===== config.mk =====
export PLATFORM = ihp-sg13g2
export DESIGN_NAME = serial_mag_comp
export DESIGN_NICKNAME = d
export VERILOG_FILES = /design/src/rtl/serial_mag_comp_pkg.sv /design/src/rtl/serial_mag_comp_slice.sv /design/src/rtl/serial_mag_comp.sv
export SDC_FILE = /design/constraint.sdc
export NUM_CORES = 1
export LEC_CHECK = 0
export BUFFER_PORTS_ARGS = -buffer_cell sg13g2_buf_2
export CAP_MARGIN = 15
export CORE_AREA = 20 20 83 86
export DETAILED_ROUTE_END_ITERATION = 10
export DIE_AREA = 0 0 103 106
export SLEW_MARGIN = 20
export SYNTH_ARGS = -nofsm -noshare
export SYNTH_HDL_FRONTEND = slang
export SYNTH_SLANG_ARGS = --single-unit

===== constraint.sdc =====
create_clock -name clk -period 1.2 [get_ports clk]
set_input_delay 0.06 -clock clk [delete_from_list [all_inputs] [get_ports clk]]
set_output_delay 0.06 -clock clk [all_outputs]
set_load 0.1 [all_outputs]

===== src/rtl/serial_mag_comp_pkg.sv =====
// Shared types for the serial magnitude comparator: FSM states and the
// 2-bit relation encoding used by both the digit slice and the running verdict.
package serial_mag_comp_pkg;

  typedef enum logic [1:0] {
    IDLE = 2'b00,
    SCAN = 2'b01,
    DONE = 2'b10
  } state_e;

  typedef enum logic [1:0] {
    REL_EQ = 2'b00,
    REL_LT = 2'b01,
    REL_GT = 2'b10
  } rel_e;

  // One-hot {gt, eq, lt} view of a relation; the unused code maps to EQ.
  function automatic logic [2:0] rel_flags(input rel_e r);
    logic [2:0] f;
    case (r)
      REL_GT:  f = 3'b100;
      REL_EQ:  f = 3'b010;
      REL_LT:  f = 3'b001;
      default: f = 3'b010;
    endcase
    return f;
  endfunction

endpackage


===== src/rtl/serial_mag_comp_slice.sv =====
// 2-bit combinational comparator slice: relation of digit a against digit b.
module comp2_slice
  import serial_mag_comp_pkg::*;
(
  input  logic [1:0] a,
  input  logic [1:0] b,
  output rel_e       rel
);

  // Relation of one digit pair.
  always_comb begin
    rel = REL_EQ;
    if (a > b) begin
      rel = REL_GT;
    end else if (a < b) begin
      rel = REL_LT;
    end else begin
      rel = REL_EQ;
    end
  end

endmodule


===== src/rtl/serial_mag_comp.sv =====
// Serial MSB-first magnitude comparator built on comp2_slice.
// Optional feature: CMP_EARLY_EXIT_EN finishes on the first unequal digit.
module serial_mag_comp
  import serial_mag_comp_pkg::*;
#(
  parameter int NUM_DIGITS = 4
) (
  input  logic       clk,
  input  logic       rst,
  input  logic       start,
  input  logic       in_valid,
  input  logic [1:0] a_dig,
  input  logic [1:0] b_dig,
  output logic       in_ready,
  output logic       busy,
  output logic       out_valid,
  output logic       gt,
  output logic       eq,
  output logic       lt
);

  localparam int CNT_W = $clog2(NUM_DIGITS + 1);
  localparam logic [CNT_W-1:0] LAST_CNT = CNT_W'(NUM_DIGITS - 1);

  state_e           state_r;
  state_e           state_s;
  logic [CNT_W-1:0] cnt_r;
  logic [CNT_W-1:0] cnt_s;
  rel_e             rel_r;
  rel_e             rel_s;
  rel_e             slice_rel_s;
  logic             early_s;

  comp2_slice u_slice (
    .a   (a_dig),
    .b   (b_dig),
    .rel (slice_rel_s)
  );

`ifdef CMP_EARLY_EXIT_EN
  assign early_s = (rel_r == REL_EQ) && (slice_rel_s != REL_EQ);
`else
  assign early_s = 1'b0;
`endif

  // Next-state, digit counter and running relation.
  always_comb begin
    state_s = state_r;
    cnt_s   = cnt_r;
    rel_s   = rel_r;
    case (state_r)
      IDLE: begin
        if (start) begin
          state_s = SCAN;
          cnt_s   = {CNT_W{1'b0}};
          rel_s   = REL_EQ;
        end else begin
          state_s = IDLE;
        end
      end
      SCAN: begin
        if (in_valid) begin
          // Only the first unequal digit may change the verdict.
          if (rel_r == REL_EQ) begin
            rel_s = slice_rel_s;
          end else begin
            rel_s = rel_r;
          end
          cnt_s = cnt_r + CNT_W'(1);
          if ((cnt_r == LAST_CNT) || early_s) begin
            state_s = DONE;
          end else begin
            state_s = SCAN;
          end
        end else begin
          state_s = SCAN;
        end
      end
      DONE: begin
        state_s = IDLE;
      end
      default: begin
        state_s = IDLE;
      end
    endcase
  end

  // State, datapath and registered output decodes.
  always_ff @(posedge clk or posedge rst) begin
    if (rst) begin
      state_r   <= IDLE;
      cnt_r     <= {CNT_W{1'b0}};
      rel_r     <= REL_EQ;
      in_ready  <= 1'b0;
      busy      <= 1'b0;
      out_valid <= 1'b0;
      gt        <= 1'b0;
      eq        <= 1'b0;
      lt        <= 1'b0;
    end else begin
      state_r   <= state_s;
      cnt_r     <= cnt_s;
      rel_r     <= rel_s;
      in_ready  <= (state_s == SCAN);
      busy      <= (state_s != IDLE);
      out_valid <= (state_s == DONE);
      if (state_s == DONE) begin
        {gt, eq, lt} <= rel_flags(rel_s);
      end
    end
  end

endmodule


# Yosys cells after proc, flatten, opt, wreduce, memory -nomap -nowiden

Cells that the tools add are included.

Flip-flop bits (word level): 13
Bits in latches: 0
Bits in writable memories: 0
Bits in read-only memories: 0
Input bits: 8
Output and inout bits: 6
Logic and storage cells: 39
Memories: 0

Add/sub/neg operators: 1
Multipliers: 0
Divide/modulo/power cells: 0
Magnitude comparators: 2
Equality and inequality tests: 8
Shifts and indexed selects: 0
Muxes and demuxes: 14
Bitwise logic cells: 0
Reductions and logical operators: 5

Operator list:

| cell                                          | number |
|---|---|
| two-way mux 2 bit                             | 6 |
| one-hot mux 3 bit (2 select lines)            | 2 |
| one-hot mux 2 bit (2 select lines)            | 2 |
| == test 2 x 1 -> 1 bit, second input constant | 3 |
| two-way mux 3 bit                             | 2 |
| == test 2 bit, second input constant          | 2 |
| logical NOT 2 bit                             | 2 |
| inequality test 2 bit, second input constant  | 2 |
| nonzero test 2 bit                            | 2 |
| adder 3 x 1 -> 3 bit, second input constant   | 1 |
| == test 3 x 2 -> 1 bit, second input constant | 1 |
| AND reduction 3 bit                           | 1 |
| > comparator 2 bit                            | 1 |
| < comparator 2 bit                            | 1 |
| two-way mux 1 bit                             | 2 |

# Longest topological paths before layout

Gate-level depths: netlist (run 1).

Depth after elaboration: 8
Depth in mapped cells: 5
Gate-level depth less buffers: 5

# Hierarchy

Synthesis (run 1) repeated with hierarchy kept, for this count alone.

Cell total of the unflattened synthesis: 62
Area total of the unflattened synthesis: 990.5 sq um

By module, submodules not included:

| module          | instances | cells each | area an instance (sq um) | sequential area each (sq um) |
|---|---|---|---|---|
| serial_mag_comp | 1         | 54         | 917.9                    | 538.9 |
| comp2_slice     | 1         | 8          | 72.6                     | 0.0 |

# Worst setup path before layout (run 1)

No wires, ideal clock.

Path kind: flip-flop to flip-flop
Start: register state_r[0]
End: register eq
Arrival: 1.214 ns
Data required time: 1.079 ns
Path slack: -0.135 ns
Stages on the path, launching flop included: 6
Buffers on the path: 0
Period minus slack after synthesis: 1.335 ns
Path through: dfrbpq_1 nand2b_1 nor4_1 a221oi_1 and4_1 or3_1

Longest elaborated chain between the ends: 4

RTL lines:

| element                                                     | line                      | text |
|---|---|---|
| from (decl)                                                 | serial_mag_comp.sv:25     | `state_e state_r;` |
| from (signal assigned)                                      | serial_mag_comp.sv:101    | `state_r <= state_s;` |
| == test 2 x 1 -> 1 bit or logical NOT 2 bit (tied branches) | serial_mag_comp.sv:51     | `case (state_r)` |
| one-hot mux 2 bit (2 select lines)                          | serial_mag_comp.sv:51     |  |
| == test 2 x 1 -> 1 bit or == test 2 bit (tied branches)     | serial_mag_comp_pkg.sv:20 | `case (r)` |
| one-hot mux 3 bit (2 select lines)                          | serial_mag_comp_pkg.sv:20 |  |
| to (signal assigned)                                        | serial_mag_comp.sv:108    | `{gt, eq, lt} <= rel_flags(rel_s);` |
| to (decl)                                                   | serial_mag_comp.sv:18     | `output logic eq,` |

Parallel ways exist; a longest one is shown, timed or not.
A chain may end at the register's enable or synchronous reset.

==> out/results.tsv, run 1 <==
metric	value	unit
status	finished clean	
fmax	908.5	MHz
dp_hpwl	1.544	mm
yosysWarnings	1	
grt_pass1_vias	481	
layoutNonFillerInstCount	86	
vias_per_cell	5.942	
h-tree-depth	1	
layout_min_cycle_time	1.101	ns
swShare	38.85	%
drive_gt1_share	24.42	%
synthesis.area	0.001036	mm²
fin_crit_sh	91.73	%
n_antenna_cell	0	
portBuffers	13	
hold_viol_final	0	
tap_cells	0	
cp_data_arrival_time	1.16	ns
synth_seq_cells	11	
cp-end-kind	flip-flop	
cap_viol_max_count	0	
clock_sinks	11	
relSlewSlack	88.43	%
ioPinCount	14	
fp.dieH	106	µm
clkTransAtPathRegs	0.07	ns
cp.required	1.26	ns
tightest_slew	0.2901	ns
synth_nets	73	
drv_fanout	0	
drt.antenna.violating_nets	0	
routed_wl	1.971	mm
worst_hold_path_type	input port to flip-flop	
setup-violations-final	0	
combPwrFrac	40.2	%
gp_congestion	0.4842	
metal2Wirelength	1.062	mm
die_area	0.01092	mm²
syn_inst	65	
slew_viol_final	0	
yosys-top-cells-area	dfrbpq_1 (52%), inv_1 (5.8%), nand2b_1 (4.4%)	
start_kind	flip-flop	
dp_cells	81	
postCtsHoldBufs	0	
synth_top_area_share	52.02	%
synth_flop_cell	dfrbpq_1	
cts_made_buffers	3	
track_usage	2.745	%
first_pass_iters	4	
initial_core_util	27.45	%
grt_start_max_net_pins	8	
clk_latency	0.17	ns
netlist_top_cells_count	dfrbpq_1 (11), inv_1 (11), nand2_1 (5), nand2b_1 (5)	
clk_root_buffer_cell	buf_2	
crit_type	flip-flop to flip-flop	
peakVddDrop	5.725	mV
yosys.area.top_type	dfrbpq_1	
cts_repair_resize_count	0	
internal_power	0.0009493	W
die_w	103	µm
cts_setup_buffers	0	
path_max_fanout	7	
num-nets-final	95	
wl_metal4	51	µm
cts_buffer_depth	2	
syn2layout_area_growth	17.69	%
num_vias	511	
grt_setup_unrepaired	no	
gr-total-overflow	0	
power_frac_seq	51.0	%
routed-wl-metal3	857	µm
antenna_found_initial	0	
ys_seq_area_share	52.02	%
synth_area_per_cell	15.94	µm²
remaining_drc_errors	0	
leakage	162.5	nW
power.density	1273	mW/mm²
total_power	0.001553	W
p_sw	0.0006032	W
grt_pass1_wl	3.110	mm
setup_slack	0.09928	ns
cts_tree	built	
drt_iter0_drc	51	
tns	0	ns
synth.distinct_cells	20	
pre_cts_ws	0.09903	ns
ff2ff_setup_slack	0.1	ns
post_drt_wl_per_cell	22.92	µm
clkPwrFrac	8.8	%
coreArea	0.003774	mm²
finClkSkew	0.002193	ns
rows	16	
worst paths after layout:
check / from / endpoint / cells after the start
max: out_valid / eq / 5
min: in_valid / out_valid / 3
max reg2reg: out_valid / eq / 5
min reg2reg: lt / lt / 2
max in group asynchronous: rst / out_valid / 3
min in group asynchronous: rst / rel_r[0] / 2
critical path, cell delays in order, from the launching register on:
cell	delay, ns
dfrbpq_2	0.23
inv_1	0.06
nand3_1	0.14
a221oi_1	0.29
and4_1	0.20
or3_1	0.07
placed cells by master, fill, tap and decap left out, drive strengths merged:
cell     n
a221oi   2
nand2    5
nor4     2
inv     13
nand2b   5
a22oi    3
nor2b    2
and4     1
o21ai    3
a21o     3
nand3    2
buf     20
or3      1
a21oi    4
mux2     1
nor2     4
dfrbpq  11
and2     1
nor3     3
layer usage:
metal	GRT usage [%]	up-vias	share of wire [%]
Metal1	-	273	-
Metal2	7.126	220	54
Metal3	4.279	18	43
Metal4	0	0	2.6
Metal5	0	-	0
sequential cells by signal, summed over array words and instances (netlist names):
register and cells:
busy 1, cnt_r 3, eq 1, gt 1, lt 1, out_valid 1
rel_r 2, state_r 1
logic make-up after synthesis:
family          after synthesis  synth area share, %
simple gates                 26                23.47
compound gates               15                15.75
buf+inv                      12                6.831
flops                        11                52.02
mux                           1                1.927
stage by stage:
step                      area, µm²  utilization [%]  hold WS (ns)
after global placement         1179            31.25        0.2797
after CTS                      1212            32.12        0.1410
after global routing           1219            32.31        0.1540
after detailed placement       1179            31.25        0.2904
after floorplan                1040                -        0.2310
final                          1219            32.31        0.1484
layout make-up:
class / count / area (µm²)
inverters: 12 / 70.76
clock buffers: 3 / 27.22
fillers: 264 / 2555
flip-flops and latches: 11 / 542.5
repair buffers: 17 / 147.0
clock inverters: 1 / 5.443
multi-input cells: 42 / 426.4
power by group through the flow:
stage / clock (W) / sequential, W / combinational, W
finish: 0.000136 / 0.000792 / 0.000624
floorplan: 0 / 0.00104 / 0.000242
CTS: 0.000139 / 0.000791 / 0.000626
global placement: 0 / 0.000797 / 0.000613
global route: 0.000154 / 0.000807 / 0.000668
detailed placement: 0 / 0.000801 / 0.000621
Note: power is estimated with default switching activity, not from simulation.
==> run 2, diff against run 1 <==
CELL_PAD_IN_SITES_DETAIL_PLACEMENT = 0   (was default)
CELL_PAD_IN_SITES_GLOBAL_PLACEMENT = 1   (was default)
CTS_BUF_LIST = sg13g2_buf_8   (was default)
PLACE_DENSITY_LB_ADDON = 0.1   (was default)
==> out/results.tsv, run 2 (synthesis gave the netlist of run 1 again) <==
metric	value	unit	change
leakage	161.9	nW	-0.33%
clkPwrFrac	16.4	%	+7.6 points
combPwrFrac	36.4	%	-3.8 points
drv_fanout	0		unchanged
path_cells	inv_1, nand3_1, a221oi_1, and4_1, or3_1		
remaining_drc_errors	0		unchanged
tns	0	ns	unchanged
fmax	927.5	MHz	+2.1%
start_kind	flip-flop		
finClkSkew	0.001977	ns	-0.0002156 ns
rows	16		unchanged
status	finished clean		
setup-violations-final	0		unchanged
cts_setup_buffers	0		unchanged
postCtsHoldBufs	0		unchanged
antenna_found_initial	0		unchanged
routed_wl	1.852	mm	-6.0%
power.density	1342	mW/mm²	+5.4%
first_pass_iters	2		-2
largest_reg_flops	3		unchanged
tightest_slew	0.2680	ns	-0.02210 ns
peakVddDrop	6.425	mV	+12%
layout_min_cycle_time	1.078	ns	-0.02261 ns
p_sw	0.0005982	W	-0.82%
cts_tree	built		
vias_per_cell	5.671		-4.6%
hold_viol_final	0		unchanged
dp_hpwl	1.499	mm	-2.9%
crit_slowest_cell	a221oi_1		
final_cell_mix	buf_2 (13), inv_1 (12), dfrbpq_1 (9)		
clock_sinks	11		unchanged
wl_metal4	0	µm	-100%
cp_data_arrival_time	1.09	ns	-0.07 ns
tap_cells	0		unchanged
num-nets-final	94		-1.1%
num_vias	482		-5.7%
drt.antenna.violating_nets	0		unchanged
cp-end-kind	flip-flop		
worst_hold_path_type	input port to flip-flop		
swShare	35.51	%	-3.3 points
critical-path-top-delay-family	simple AND/OR/NAND/NOR gates		
h-tree-depth	1		unchanged
die_area	0.01092	mm²	unchanged
syn2layout_area_growth	21.19	%	
cts_repair_resize_count	0		unchanged
gp_congestion	0.5088		+5.1%
slew_viol_final	0		unchanged
grt_setup_unrepaired	no		
grt_pass1_vias	539		+12%
total_power	0.001685	W	+8.5%
metal2Wirelength	877	µm	-17%
multi_input_area	426.4	µm²	unchanged
clk_root_buffer_cell	buf_8		
ff2ff_setup_slack	0.12	ns	+0.02 ns
cts_made_buffers	3		unchanged
portBuffers	13		unchanged
final_common_cell	buf_2		
cts_buffer_depth	2		unchanged
top_register	cnt_r		
drive_gt1_share	24.71	%	+0.29 points
gr-total-overflow	0		unchanged
grt_pass1_wl	3.110	mm	unchanged
relSlewSlack	89.31	%	+0.88 points
path_max_fanout	7		unchanged
whs	0.2374	ns	+0.08901 ns
power_frac_seq	47.2	%	-3.8 points
area.sequential	542.5	µm²	unchanged
cp_slowest_stage_delay	0.28	ns	about the same
pre_cts_ws	0.1208	ns	+0.02175 ns
post_drt_wl_per_cell	21.79	µm	-4.9%
die_w	103	µm	unchanged
setup_slack	0.1219	ns	+0.02261 ns
cap_viol_max_count	0		unchanged
fillers	260		-1.5%
ioPinCount	14		unchanged
crit_type	flip-flop to flip-flop		
drt_iter0_drc	12		-76%
clkTransAtPathRegs	0.03	ns	-0.04 ns
fin_crit_sh	89.84	%	-1.9 points
fp.dieH	106	µm	unchanged
initial_core_util	27.45	%	unchanged
reg_top3	cnt_r (3), rel_r (2)		
path_buf_inv	1		unchanged
n_antenna_cell	0		unchanged
routed-wl-metal3	974	µm	+14%
internal_power	0.001086	W	+14%
clk_latency	0.13	ns	-0.04 ns
cp.required	1.21	ns	-0.05 ns
grt_start_max_net_pins	8		unchanged
coreArea	0.003774	mm²	unchanged
track_usage	2.726	%	-0.019 points
## run 2: changes by cell type in the layout (fill, tap and decap cells not counted), sizes merged
cell | previous run | this run
buf | 20 | 19
## run 2: routing by layer
metal,share of wire [%],global-route usage (%),vias up
Metal1,-,-,271
Metal2,47,6.069,211
Metal3,53,4.970,0
Metal4,0,0,0
Metal5,0,0,-
## run 2: path summary, 6_finish.rpt
kind                                start  endpoint  cells past startpoint
worst max-delay path            out_valid        eq                      5
worst min-delay path                start      busy                      3
worst max register to register  out_valid        eq                      5
worst min register to register         lt        lt                      2
max in group asynchronous             rst  cnt_r[0]                      3
min in group asynchronous             rst        lt                      2
## run 2: power groups by stage
stage | clock [W] | sequential, W | combinational, W
final | 0.000277 | 0.000795 | 0.000613
after global routing | 0.000301 | 0.000817 | 0.000666
after CTS | 0.000283 | 0.000797 | 0.000623
after global placement | 0 | 0.000802 | 0.000626
after floorplan | 0 | 0.00104 | 0.000242
after detailed placement | 0 | 0.000800 | 0.000621
## run 2: final cells by class
cell class	count	share of cell area, %
repair buffers	16	11.13
flip-flops and latches	11	43.21
inverters	12	5.636
clock inverters	1	0.4335
clock buffers	3	5.636
multi-input cells	42	33.96
## run 2: per-stage QoR
step / utilization, % / std cells / cell area, µm²
6_report: 33.27 / 85 / 1256
5_1_grt: 33.27 / 85 / 1256
4_1_cts: 33.27 / 85 / 1256
3_5_place_dp: 31.25 / 81 / 1179
3_3_place_gp: 31.25 / 81 / 1179
2_1_floorplan: - / 65 / 1040
## run 2: worst min-delay path, delay by kind of cell
kind            cells  cell delay (ns)
buf+inv             2             0.11
compound gates      1             0.13
